<file path="config.mk">
export PLATFORM = asap7
export DESIGN_NAME = psram_cmd_sched
export DESIGN_NICKNAME = d
export VERILOG_FILES = /design/src/rtl/psram_pkg.sv /design/src/rtl/psram_chunk_calc.sv /design/src/rtl/psram_cmd_sched.sv
export SDC_FILE = /design/constraint.sdc
export NUM_CORES = 1
export LEC_CHECK = 0
export BUFFER_PORTS_ARGS = -buffer_cell BUFx2_ASAP7_75t_R
export CAP_MARGIN = 0
export CORE_MARGIN = 0.75
export CORE_UTILIZATION = 34
export CORNER = BC
export CTS_CLUSTER_SIZE = 24
export DETAILED_ROUTE_END_ITERATION = 10
export GPL_TIMING_DRIVEN = 0
export PLACE_DENSITY_LB_ADDON = 0.3
export SLEW_MARGIN = 30
export SYNTH_ARGS = -nofsm -noshare
export SYNTH_HDL_FRONTEND = slang
export SYNTH_SLANG_ARGS = --single-unit
</file>
<file path="constraint.sdc">
# times in ps, capacitances in fF
create_clock -name clk_i -period 782 [get_ports clk_i]
set_input_delay 78.2 -clock clk_i [delete_from_list [all_inputs] [get_ports clk_i]]
set_output_delay 78.2 -clock clk_i [all_outputs]
set_load 2 [all_outputs]
</file>
<file path="src/rtl/psram_pkg.sv">
// psram_pkg: shared FSM state and requester types for the PSRAM command scheduler
package psram_pkg;
  typedef enum logic [1:0] {IDLE, ISSUE, WAIT, GAP} state_t;
  typedef enum logic {REQ_RD, REQ_WR} req_t;
endpackage

</file>
<file path="src/rtl/psram_chunk_calc.sv">
// psram_chunk_calc: chunk length = min(remaining, bytes left in page, tCEM limit)
module psram_chunk_calc #(
  parameter int LEN_W      = 12,
  parameter int PAGE_BYTES = 1024,
  localparam int PW        = $clog2(PAGE_BYTES),
  localparam int CW        = LEN_W + 1
) (
  input  logic [PW-1:0]    offs,
  input  logic [CW-1:0]    rem,
  input  logic [LEN_W-1:0] cmax,
  output logic [CW-1:0]    chunk
);
  logic [CW-1:0] page_left, max_len, lim;
  assign page_left = CW'(PAGE_BYTES) - CW'(offs);
  assign max_len   = CW'(cmax) + CW'(1);
  assign lim       = page_left < max_len ? page_left : max_len;
  assign chunk     = rem < lim ? rem : lim;
endmodule

</file>
<file path="src/rtl/psram_cmd_sched.sv">
// psram_cmd_sched: arbitrates rd/wr requests and issues page/tCEM-legal chunks with tCPH gaps
module psram_cmd_sched
  import psram_pkg::*;
#(
  parameter int ADDR_W     = 32,
  parameter int LEN_W      = 12,
  parameter int PAGE_BYTES = 1024,
  parameter int GAP_W      = 4
) (
  input  logic              clk_i,
  input  logic              rst_i,
  input  logic [LEN_W-1:0]  cfg_max_i,
  input  logic [GAP_W-1:0]  cfg_gap_i,
  input  logic              rd_req_valid_i,
  output logic              rd_req_ready_o,
  input  logic [ADDR_W-1:0] rd_req_addr_i,
  input  logic [LEN_W-1:0]  rd_req_len_i,
  output logic              rd_done_o,
  input  logic              wr_req_valid_i,
  output logic              wr_req_ready_o,
  input  logic [ADDR_W-1:0] wr_req_addr_i,
  input  logic [LEN_W-1:0]  wr_req_len_i,
  output logic              wr_done_o,
  output logic              cmd_valid_o,
  input  logic              cmd_ready_i,
  output logic              cmd_we_o,
  output logic [ADDR_W-1:0] cmd_addr_o,
  output logic [LEN_W-1:0]  cmd_len_o,
  input  logic              phy_done_i,
  output logic              busy_o
);
  localparam int CW = LEN_W + 1;
  localparam int PW = $clog2(PAGE_BYTES);
  state_t            state, state_nxt;
  req_t              rr;
  logic [ADDR_W-1:0] addr;
  logic [CW-1:0]     rem, chunk;
  logic [LEN_W-1:0]  cmax;
  logic [GAP_W-1:0]  gap;
  logic              we, rd_gnt, wr_gnt, last;
  assign rd_gnt = state == IDLE && rd_req_valid_i && (!wr_req_valid_i || rr == REQ_RD);
  assign wr_gnt = state == IDLE && wr_req_valid_i && (!rd_req_valid_i || rr == REQ_WR);
  psram_chunk_calc #(.LEN_W(LEN_W), .PAGE_BYTES(PAGE_BYTES)) u_calc (
    .offs (addr[PW-1:0]),
    .rem  (rem),
    .cmax (cmax),
    .chunk(chunk)
  );
  // state register
  always_ff @(posedge clk_i)
    state <= rst_i ? IDLE : state_nxt;
  // next-state logic
  always_comb begin
    state_nxt = state;
    case (state)
      IDLE:    state_nxt = rd_gnt || wr_gnt ? ISSUE : IDLE;
      ISSUE:   state_nxt = cmd_ready_i ? WAIT : ISSUE;
      WAIT:    state_nxt = phy_done_i ? GAP : WAIT;
      default: state_nxt = gap != '0 ? GAP : rem != '0 ? ISSUE : IDLE;
    endcase
  end
  // request context: latched on accept, advanced per completed chunk, gap countdown
  always_ff @(posedge clk_i) begin
    if (rst_i) begin
      addr <= '0;
      rem  <= '0;
      we   <= 1'b0;
      cmax <= '0;
      gap  <= '0;
      rr   <= REQ_RD;
    end else begin
      if (rd_gnt || wr_gnt) begin
        addr <= wr_gnt ? wr_req_addr_i : rd_req_addr_i;
        rem  <= CW'(wr_gnt ? wr_req_len_i : rd_req_len_i) + CW'(1);
        we   <= wr_gnt;
        cmax <= cfg_max_i;
        rr   <= wr_gnt ? REQ_RD : REQ_WR;
      end
      if (state == WAIT && phy_done_i) begin
        addr <= addr + ADDR_W'(chunk);
        rem  <= rem - chunk;
        gap  <= cfg_gap_i;
      end
      if (state == GAP && gap != '0) gap <= gap - 1'b1;
    end
  end
  // outputs decoded from state and registered context
  always_comb begin
    last           = state == GAP && gap == '0 && rem == '0;
    rd_req_ready_o = rd_gnt;
    wr_req_ready_o = wr_gnt;
    cmd_valid_o    = state == ISSUE;
    cmd_we_o       = state == ISSUE && we;
    cmd_addr_o     = state == ISSUE ? addr : '0;
    cmd_len_o      = state == ISSUE ? LEN_W'(chunk - CW'(1)) : '0;
    rd_done_o      = last && !we;
    wr_done_o      = last && we;
    busy_o         = state != IDLE;
  end
endmodule

</file>
# ---- Word level (Yosys, flattened, before mapping)
# Index checks and enable logic that the tools add are counted.
dict set report op_classes {
  bitwise_logic 1
  add_sub_neg 7
  n_eq_ne 3
  magnitude_cmp 2
  n_reduce_logical 25
  mux 19
}
# op n
set ops {}
lappend ops {{$mux 32} 4}
lappend ops {{$mux 13} 4}
lappend ops {{$add 32x13->32} 1}
lappend ops {{$add 12x1->13 const B} 2}
lappend ops {{$lt 13x13->1} 2}
lappend ops {{$mux 12} 2}
lappend ops {{$logic_not 13->1} 1}
lappend ops {{$reduce_bool 13->1} 1}
lappend ops {{$sub 13x13->13} 1}
lappend ops {{$sub 11x10->12 const A} 1}
lappend ops {{$sub 12x1->12 const B} 1}
lappend ops {{$logic_and 1x1->1} 11}
lappend ops {{$mux 4} 2}
lappend ops {{$pmux 2 s3} 1}
lappend ops {{$reduce_bool 2->1} 3}
lappend ops {{$eq 2x2->1 const B} 2}
lappend ops {{$logic_not 4->1} 1}
lappend ops {{$mux 1} 4}
lappend ops {{$mux 2} 2}
lappend ops {{$reduce_bool 4->1} 1}
lappend ops {{$sub 4x1->4 const B} 1}
lappend ops {{$logic_not 1->1} 3}
lappend ops {{$logic_or 1x1->1} 3}
lappend ops {{$eq 2x1->1 const B} 1}
lappend ops {{2 further kinds} 2}
dict set report totals {
  output_inout_bits 51
  regBits 65
}

# ---- Logic depth before layout (Yosys ltp)
# Gate-level depths: netlist of the first run.
dict set report logic_depth {
  ltp_word 7
  depth_mapped 27
  depth_no_buf 23
}

# ---- Cells and area by module
# A second synthesis of the first run with hierarchy kept.
dict set report hier_totals {
  hier_cells 980
  hier_area_um2 113.403
}
# mod cells_each area_per_inst_um2 instances
set modules_own_cells {}
lappend modules_own_cells {psram_cmd_sched 770 90.571 1}
lappend modules_own_cells {psram_chunk_calc 210 22.832 1}

# ---- Worst setup path before layout of the first run
# No wires, ideal clock.
dict set report synth_path {
  path_type {register to output}
  start {reg cmax[3]}
  end {out cmd_len_o[11]}
  n_path_buf 5
  arrival_time_ps 579.2
  path_stages_with_launch 24
  path_slack_ps 124.6
  path_cell_list {DFFHQNx1 -> OR5x1 -> BUFx3 -> OR4x1 -> XOR2x2 -> XOR2x2 -> AND3x2 -> AND4x1 -> BUFx3 -> OR4x1 -> AND4x1 -> AND5x2 -> AOI211x1 -> BUFx3 -> OA21x2 -> BUFx2 -> OAI21x1 -> AND3x1 -> NAND2x1 -> NOR3x1 -> AND3x1 -> AND2x2 -> AND4x1 -> BUFx2}
}
dict set report synth_between {
  elab_chain_len 7
}
# element line
set synth_lines {}
lappend synth_lines {{start: declaration} psram_cmd_sched.sv:38} ;# logic [LEN_W-1:0] cmax;
lappend synth_lines {{start signal: assignment} psram_cmd_sched.sv:76} ;# cmax <= cfg_max_i;
lappend synth_lines {{$add 12x1->13 (*)} psram_chunk_calc.sv:15} ;# assign max_len = CW'(cmax) + CW'(1);
lappend synth_lines {{$lt 13x13->1} psram_chunk_calc.sv:16} ;# assign lim = page_left < max_len ? page_left : max_len;
lappend synth_lines {{$mux 13 (*)} psram_chunk_calc.sv:16}
lappend synth_lines {{$lt 13x13->1} psram_chunk_calc.sv:17} ;# assign chunk = rem < lim ? rem : lim;
lappend synth_lines {{$mux 13 (*)} psram_chunk_calc.sv:17}
lappend synth_lines {{$sub 12x1->12 (*)} psram_cmd_sched.sv:95} ;# cmd_len_o = state == ISSUE ? LEN_W'(chunk - CW'(1)) : '0;
lappend synth_lines {{$mux 12 (*)} psram_cmd_sched.sv:95}
lappend synth_lines {{end: declaration} psram_cmd_sched.sv:28} ;# output logic [LEN_W-1:0] cmd_len_o,
# Mark *: on every way between the ends. The rest lies on a longest branch, timed or not.

# ---- Worst setup path in the final report of the first run
dict set report layout_path {
  start {reg addr[1]}
  end {out cmd_len_o[9]}
}
dict set report layout_between {
  elab_chain_len 7
}
# element line
set layout_lines {}
lappend layout_lines {{start: declaration} psram_cmd_sched.sv:36} ;# logic [ADDR_W-1:0] addr;
lappend layout_lines {{start signal: assignment} psram_cmd_sched.sv:73} ;# addr <= wr_gnt ? wr_req_addr_i : rd_req_addr_i;
lappend layout_lines {{start signal: assignment} psram_cmd_sched.sv:80} ;# addr <= addr + ADDR_W'(chunk);
lappend layout_lines {{$sub 11x10->12 (*)} psram_chunk_calc.sv:14} ;# assign page_left = CW'(PAGE_BYTES) - CW'(offs);
lappend layout_lines {{$lt 13x13->1} psram_chunk_calc.sv:16}
lappend layout_lines {{$mux 13 (*)} psram_chunk_calc.sv:16}
lappend layout_lines {{$lt 13x13->1} psram_chunk_calc.sv:17}
lappend layout_lines {{$mux 13 (*)} psram_chunk_calc.sv:17}
lappend layout_lines {{$sub 12x1->12 (*)} psram_cmd_sched.sv:95}
lappend layout_lines {{$mux 12 (*)} psram_cmd_sched.sv:95}
# Marked as above.

==> results.toml, run 1 <==
[finish]
nNetsFinal = 1259
regArea_um2 = 19.0
drive_above_1_share = 0.503
multiInputGateArea_um2 = 85.7
antenna_cells = 0
final_cell_area_um2 = 132
fillers = 1718
utilization = 0.400
syn2layout_area_growth_pct = 16.1

[min_path]
min_path_type = "input port to flip-flop"
whs_path_depth = 3
hold_path_end = "gap[3]"
worstHoldStart = "cfg_gap_i[3]"

[worst_setup_path]
crit_path_start_kind = "flip-flop"
crit_fanout = 12
cp_data_arrival_time_ps = 679
rr_startpoint = "addr[1]"
worstPathRequired_ps = 704
path_class = "flip-flop to output pin"
timing.rr.end = "addr[18]"
r2r_setup_slack_ps = 76
critPathCaptureType = "output pin"
rr_worst_depth = 26

[grt]
top_usage_layer = "M2"
grt_max_degree = 15
grt.m2_usage = 0.263
grt_overflow_total = 0
first_global_vias = 9363
track_usage = 0.106
grt_first_pass_wirelength_um = 5140
grt.m3_usage = 0.206
grtUsagem4 = 0.0281

[clock_tree]
clk_path_buf_depth = 2
cts_max_level = 3
cts_tree = "done"
cts_sinks = 65
cts_hold_buf = 0
clock_latency_ps = 51
clk_pin_slew_worst_paths_ps = 24
numCtsBuffers = 9
cts-root-buf = "BUFx4"

[drt]
route.detailed.drc = 0
post_drt_wl_per_cell_um = 2.73
detail-route-antenna-nets = 0
drtIter0Drc = 252
vias = 10454
dr.pass1.iters = 6
routed_via_density = 8.12
routed_wl_um = 3510

[synth]
synth_flop_cell = "DFFHQNx1"
yosys-top-cells-area = "DFFHQNx1, XNOR2x2, AO21x1, AND3x1, OA211x2"
yosys.area.top_type_share = 0.167
ys_async_sr_fraction = 0
synth_top_area_cell = "DFFHQNx1"
yosys_warnings = 1
syn_area_um2 = 113
yosysUniqueCellTypes = 50
syn-instance-count = 978
syn_area_per_cell_um2 = 0.116
ys_seq_area_frac = 0.167
syn_nets = 1089
ys_ff_latch = 65

[timing]
finalSetupViolCount = 0
fin_crit_ps = 758
worst_slack_ps = 24.5
worst_pin_slew_ps = 62.4
rsz0062_at_grt = "false"
max_freq_mhz = 1320
hold_viol = 0
skew_ps = 4.31
max_slew_margin = 0.805
min_period_over_period = 0.969
slew_viol_final = 0
fin_tns_setup_ps = 0

[placement]
portBuffers = 158
dpl_worst_slack_ps = 69.6
hpwl_um = 2800
placed_area_um2 = 129
place_congestion = 0.594

[die]
num_io_pins = 161
fp-row-count = 67
die_h_um = 19.8
placeableCoreArea_um2 = 329
dieArea_um2 = 390
dieWidth_um = 19.8
start_util = 0.344

[power_and_ir_drop]
powerDensity_nw_per_um2 = 9910
finalPower_mw = 1.30
ir_worst_vdd_uv = 2610
p_leak_nw = 87.0

[status]
status = "finished clean"

[job]
max_cap_violations = 0
registers in the layout, indices dropped and copies added (netlist names):
name	count
addr	32
rem	13
cmax	12
gap	4
state	2
rr	1
we	1
layout by cell type, fill, tap and decap left out, types with 9 or more instances in the layout:
master and n:
NOR2x1 41, AND3x1 75, BUFx3 11, BUFx2 218, BUFx4 9, OA22x2 9, AND4x1 19, OR4x1 18
AOI211x1 9, XOR2x2 17, AO221x1 15, AOI21x1 31, INVx1 64, OR2x2 27, AO21x1 80, OAI21x1 19
XNOR2x2 47, MAJx2 17, NAND2x1 56, OA21x2 57, OA211x2 57, DFFHQNx1 65, AND2x2 64, OR3x1 36
worst max-delay path, stage by stage, from the launching register on:
cell      delay (ps)
DFFHQNx1          46
BUFx3             23
AND4x1            24
BUFx3             19
AOI21x1           20
OR4x1             31
OA211x2           27
AO221x1           28
AO31x2            22
AO21x1            22
BUFx2             31
AOI21x1           19
XNOR2x2           30
OR4x1             46
OA21x2            39
OAI21x1           30
AND3x4            29
NAND2x1           13
NOR3x1            17
AND3x1            25
AND2x2            21
XNOR2x2           25
AND2x2            13
BUFx2             15
routing by layer:
metal	vias to the layer above	wire length (µm)
M1	3885	-
M2	5723	1420
M3	712	1630
M4	134	376
M5	0	90
M6	0	0
M7	-	0
layout make-up:
cell class | instances | area share
tap | 134 | 0.0297
multi-input combinational | 773 | 0.651
sequential | 65 | 0.144
clock buffer | 11 | 0.0136
buffer | 74 | 0.0446
clock inverter | 5 | 0.00610
inverter | 65 | 0.0217
timing repair buffer | 160 | 0.0889
synth_stat cells (all sizes together) (19+ instances only):
| cell type | count |
|---|---|
| OAI21 | 19 |
| AND2 | 65 |
| OA211 | 57 |
| INV | 65 |
| AOI21 | 31 |
| XNOR2 | 48 |
| DFFHQN | 65 |
| NAND2 | 57 |
| OA21 | 57 |
| OR2 | 27 |
| AND4 | 20 |
| AND3 | 78 |
| OR3 | 37 |
| NOR2 | 41 |
| BUF | 75 |
| AO21 | 83 |
metrics by stage:
stage	instances	hold slack, ps
global placement	1270	45.7
CTS	1286	40.2
finish	1287	40.7
floorplan	978	42.8
global route	1287	39.3
detailed placement	1270	45.2
worst max path at each step:
stage	from	end	depth (start not counted)
2_1_floorplan	cmax[3]	cmd_len_o[11]	23
3_3_place_gp	addr[1]	cmd_len_o[9]	24
3_5_place_dp	addr[1]	cmd_len_o[9]	24
4_1_cts	addr[1]	cmd_len_o[9]	24
5_1_grt	addr[1]	cmd_len_o[9]	23
6_report	addr[1]	cmd_len_o[9]	23
power breakdown:
part           internal, mW  switching, mW  total [mW]
combinational         0.489          0.502       0.991
clock                0.0677         0.0645       0.132
sequential            0.157         0.0229       0.180
total                 0.714          0.589        1.30
repair_timing:
action,CTS,global route
setup buffers,0,2
setup endpoints to repair,0,3
gates resized for setup,0,2
cells by family (layout without fill, tap and decap cells):
kind of cell    after synthesis  in the layout  share of synthesized area
simple gates                362            362                      0.296
flops                        65             65                      0.167
fa+ha+maj                    18             18                     0.0215
xor+xnor                     65             65                     0.0921
compound gates              328            328                      0.345
buf+inv                     140            315                     0.0776
Note: power is estimated with default switching activity, not from simulation.
==> inputs of run 2 (changes only) <==
Settings changed: SYNTH_HIERARCHICAL set to 1, SYNTH_MINIMUM_KEEP_SIZE set to 0.
==> results.toml, run 2 <==
[status]
status = "finished clean"

[power_and_ir_drop]
finalPower_mw = 1.60
ir_worst_vdd_uv = 3690
p_leak_nw = 89.7
sw_frac_of_total = 0.446
p_sw_mw = 0.714
pwr-share-seq = 0.114
combPwrFrac = 0.824
pwr-share-clk = 0.062
powerDensity_nw_per_um2 = 12000
p_int_mw = 0.887

[timing]
min_period_over_period = 0.979
finalSetupViolCount = 0
hold_slack_ps = 42.0
hold_viol = 0
fin_crit_ps = 765
fin_tns_setup_ps = 0
worst_slack_ps = 16.6
max_slew_margin = 0.793
worst_pin_slew_ps = 66.3
skew_ps = 5.22
slew_viol_final = 0
max_freq_mhz = 1310

[die]
dieArea_um2 = 391
dieWidth_um = 19.8
die_h_um = 19.8
placeableCoreArea_um2 = 330
num_io_pins = 161
fp-row-count = 67
start_util = 0.343

[worst_setup_path]
crit_fanout = 10
path_class = "flip-flop to output pin"
cp_top_family = "simple AND/OR/NAND/NOR gates"
worstPathRequired_ps = 704
critPathCaptureType = "output pin"
cp_data_arrival_time_ps = 687
cpPeakStageDelay_ps = 39
crit_path_start_kind = "flip-flop"
cp_num_buf_inv = 5
slowest_stage = "DFFHQNx1"

[synth]
ys_ff_latch = 65
ys_seq_area_frac = 0.167
yosys_warnings = 33
syn_area_per_cell_um2 = 0.116
synth_flop_cell = "DFFHQNx1"
syn-instance-count = 980
yosys.area.top_type_share = 0.167
ys_async_sr_fraction = 0
syn_area_um2 = 113
yosysUniqueCellTypes = 52
yosys-top-cells-area = "DFFHQNx1, XNOR2x2, OA211x2, AO21x1, OR3x1"
synth_top_area_cell = "DFFHQNx1"
synth.most_common_cell = "INVx1"
synth_top_cells_by_count = "INVx1, DFFHQNx1, AO21x1"

[min_path]
min_path_type = "input port to flip-flop"

[finish]
final_cell_area_um2 = 133
largest_register_ffs = 32
drive_above_1_share = 0.519
fillers = 1778
regMostFlops = "addr"
syn2layout_area_growth_pct = 17.3
final_common_cell = "BUFx2"
final_cells = 1309
reg_top3 = "addr x32, rem x13, cmax x12"
mostFrequentLayoutCells = "BUFx2, INVx1, DFFHQNx1"
utilization = 0.403
nNetsFinal = 1284
antenna_cells = 0

[placement]
portBuffers = 160
place_congestion = 0.595
hpwl_um = 2720
dpl_worst_slack_ps = -19.7
placed_area_um2 = 129
placed_cells = 1275

[drt]
drtIter0Drc = 207
dr.pass1.iters = 4
route.detailed.drc = 0
detail-route-antenna-nets = 0
routed_via_density = 7.93
post_drt_wl_per_cell_um = 2.67
vias = 10386
routed_wl_um = 3500

[clock_tree]
clock_latency_ps = 51
numCtsBuffers = 9
cts-root-buf = "BUFx4"
cts_tree = "done"
clk_path_buf_depth = 2
cts_sinks = 65
clk_pin_slew_worst_paths_ps = 21
cts_max_level = 3

[grt]
first_global_vias = 9439
grt_max_degree = 13
grt_overflow_total = 0
grt_first_pass_wirelength_um = 5130
track_usage = 0.107

[job]
max_cap_violations = 0
-- run 2: changes by cell type after synthesis, sizes merged, moves of 4 or more --
| cell | change |
|---|---|
| NAND2 | -13 |
| OA21 | -5 |
| AO211 | -7 |
| OR3 | +26 |
| AND2 | -6 |
| XNOR2 | +9 |
| AND3 | -22 |
| INV | +34 |
| AO222 | +4 |
| OA22 | +12 |
| AO21 | -19 |
| BUF | -8 |
| AOI211 | -4 |
-- run 2: cell type report --
cell class,instances,area [µm²],area share
Tie cell,2,0.0875,0.000658
Sequential cell,65,19.0,0.143
Timing Repair Buffer,180,13.4,0.101
Clock buffer,12,1.30,0.00976
Tap cell,134,3.91,0.0294
Clock inverter,4,0.627,0.00471
Multi-Input combinational cell,748,84.8,0.638
Inverter,99,4.52,0.0340
Buffer,65,5.37,0.0403
-- run 2: layer usage --
layer / GRT usage / share of wire / vias to the layer above / routed length (µm)
M1: - / - / 3882 / -
M6: 0 / 0.00029 / 0 / 1
M4: 0.0329 / 0.091 / 106 / 319
M2: 0.242 / 0.39 / 5758 / 1380
M7: 0 / 0 / - / 0
M5: 0.0173 / 0.023 / 2 / 80
M3: 0.223 / 0.49 / 638 / 1720
-- run 2: kinds of logic (layout without fill, tap and decap cells) --
logic type,count (synthesis),after routing,share of synthesized area
other cells,1,2,0.000386
compound gates,307,307,0.327
fa+ha+maj,23,23,0.0292
xor+xnor,77,77,0.109
flops,65,65,0.167
buf+inv,166,360,0.0863
simple gates,341,341,0.281
-- run 2: power by group through the flow --
| stage | sequential, mW | clock, mW | combinational, mW |
|---|---|---|---|
| finish | 0.182 | 0.0994 | 1.32 |
| global route | 0.183 | 0.103 | 1.36 |
| CTS | 0.182 | 0.0995 | 1.29 |
| detailed placement | 0.186 | 0 | 1.26 |
| global placement | 0.186 | 0 | 1.26 |
| floorplan | 0.183 | 0 | 1.11 |
-- run 2: worst min-delay path: stages --
cell and delay [ps]:
BUFx2 11, NAND2x1 9, AOI21x1 7
-- run 2: timing repair --
item | 4_1_cts | 5_1_grt
setup buffers | 11 | 9
gates resized for setup | 13 | 7
hold buffers | 0 | 0
endpoints found under the setup margin | 5 | 2
pin swaps | 9 | 9
-- run 2: final timing paths --
check	endpoint	depth (start not counted)	slack (ps)	startpoint
max	cmd_len_o[11]	29	17	cmax[0]
min reg2reg	gap[3]	2	46	gap[3]
min	gap[3]	3	42	cfg_gap_i[3]
max reg2reg	rem[11]	34	48	cmax[0]
==> inputs of run 3 (changes only) <==
Settings changed: CAP_MARGIN 0 to 20, CORE_UTILIZATION 34 to 58, SETUP_SLACK_MARGIN set to 50.0.
==> results.toml, run 3 (synthesized netlist as in run 2, its figures left out) <==
[drt]
routed_via_density = 8.15
post_drt_wl_per_cell_um = 2.46
routed_wl_um = 3200
detail-route-antenna-nets = 0
vias = 10582
dr.pass1.iters = 4
drtIter0Drc = 253
route.detailed.drc = 0

[finish]
antenna_cells = 0
final_common_cell = "BUFx2"
regArea_um2 = 19.0
multiInputGateArea_um2 = 84.8
reg_top3 = "addr x32, rem x13, cmax x12"
fillers = 1069
final_cell_area_um2 = 135
drive_above_1_share = 0.528
nNetsFinal = 1305
regMostFlops = "addr"
syn2layout_area_growth_pct = 18.6
mostFrequentLayoutCells = "BUFx2, INVx1, DFFHQNx1"
largest_register_ffs = 32
utilization = 0.701

[timing]
worst_pin_slew_ps = 70.5
slew_viol_final = 0
hold_viol = 0
max_slew_margin = 0.780
rsz0062_at_grt = "true"
finalSetupViolCount = 0
skew_ps = 3.07
min_period_over_period = 0.974
fin_crit_ps = 761
max_freq_mhz = 1310
worst_slack_ps = 20.6

[die]
die_h_um = 15.5
fp-row-count = 51
start_util = 0.591
num_io_pins = 161
placeableCoreArea_um2 = 192
dieWidth_um = 15.5
dieArea_um2 = 240

[clock_tree]
cts-root-buf = "BUFx4"
clock_latency_ps = 49
clk_path_buf_depth = 2
cts_tree = "done"
cts_sinks = 65
numCtsBuffers = 9
clk_pin_slew_worst_paths_ps = 18
cts_max_level = 3

[job]
max_cap_violations = 0

[power_and_ir_drop]
p_leak_nw = 92.7
ir_worst_vdd_uv = 5740
powerDensity_nw_per_um2 = 12400

[grt]
track_usage = 0.158
grt_max_degree = 12
grt_overflow_total = 0
grt_first_pass_wirelength_um = 4850
first_global_vias = 9815

[worst_setup_path]
cpPeakStageDelay_ps = 39
slowest_stage = "DFFHQNx1"
cp_common_cell = "BUFx6f"
critPathCaptureType = "output pin"
cp_data_arrival_time_ps = 683
path_class = "flip-flop to output pin"
crit_fanout = 6
crit_path_start_kind = "flip-flop"
worstPathRequired_ps = 704

[min_path]
min_path_type = "input port to flip-flop"

[status]
status = "finished clean"

[placement]
place_congestion = 0.615
portBuffers = 160
hpwl_um = 2460
placed_area_um2 = 128
dpl_worst_slack_ps = -5.97
==> run 3: cell count changes in the layout (fill, tap and decap cells not counted), moves of 2 or more <==
cell    before  now
BUFx12       1    3
BUFx2      216  212
BUFx3       23   43
BUFx6f       8   11
INVx1       91   89
INVx2        6    8
INVx3        0    2
INVx5        4    1
==> run 3: report_power, final <==
part	switching [mW]	leakage [nW]	internal (mW)
Combinational	0.642	80.2	0.723
Clock	0.0502	1.97	0.0729
Sequential	0.0239	10.5	0.159
==> run 3: worst max-delay path: cells and delay by family (launching register included) <==
family                   cells  cell delay, ps
AND/OR/NAND/NOR             14             294
AO/OA/AOI/OAI                7             156
buffers and inverters        6              79
XOR/XNOR                     2              45
flip-flops                   1              39
adder cells (fa/ha/maj)      1              16
==> run 3: final timing paths <==
check / to / slack [ps] / from / cells after the start
max: cmd_len_o[11] / 21 / cmax[0] / 30
min: gap[3] / 45 / cfg_gap_i[3] / 3
min reg2reg: gap[3] / 46 / gap[3] / 2
max reg2reg: rem[11] / 58 / cmax[0] / 34
==> run 3: cell type report <==
type                    count  area share
clock inverters             2     0.00108
flip-flops and latches     65       0.141
well taps                 102      0.0221
multi-input cells         748       0.631
inverters                  99      0.0338
clock buffers              14      0.0158
plain buffers              67      0.0422
repair buffers            199       0.113
tie cells                   2    0.000650
==> run 3: metrics by stage <==
| stage | total power [mW] | std cells | setup TNS [ps] | hold WS, ps |
|---|---|---|---|---|
| after global placement | 1.43 | 1243 | 0 | 44.9 |
| after CTS | 1.63 | 1290 | 0 | 43.6 |
| final | 1.67 | 1298 | 0 | 44.5 |
| after global routing | 1.71 | 1298 | 0 | 42.8 |
| after floorplan | 1.30 | 981 | 0 | 43.6 |
| after detailed placement | 1.44 | 1243 | -5.97 | 45.2 |
==> run 3: repair_timing <==
action / 4_1_cts / 5_1_grt
resized for setup: 21 / 4
setup buffers: 31 / 8
hold buffers: 0 / 0
endpoints found under the setup margin: 8 / 5
pin swaps: 18 / 9
==> run 3: layer usage <==
layer | vias up | GRT usage | wire length (µm)
M1 | 3924 | - | -
M2 | 5567 | 0.327 | 1010
M3 | 936 | 0.345 | 1620
M4 | 153 | 0.0443 | 430
M5 | 2 | 0.0443 | 132
M6 | 0 | 0 | 0
M7 | - | 0 | 0
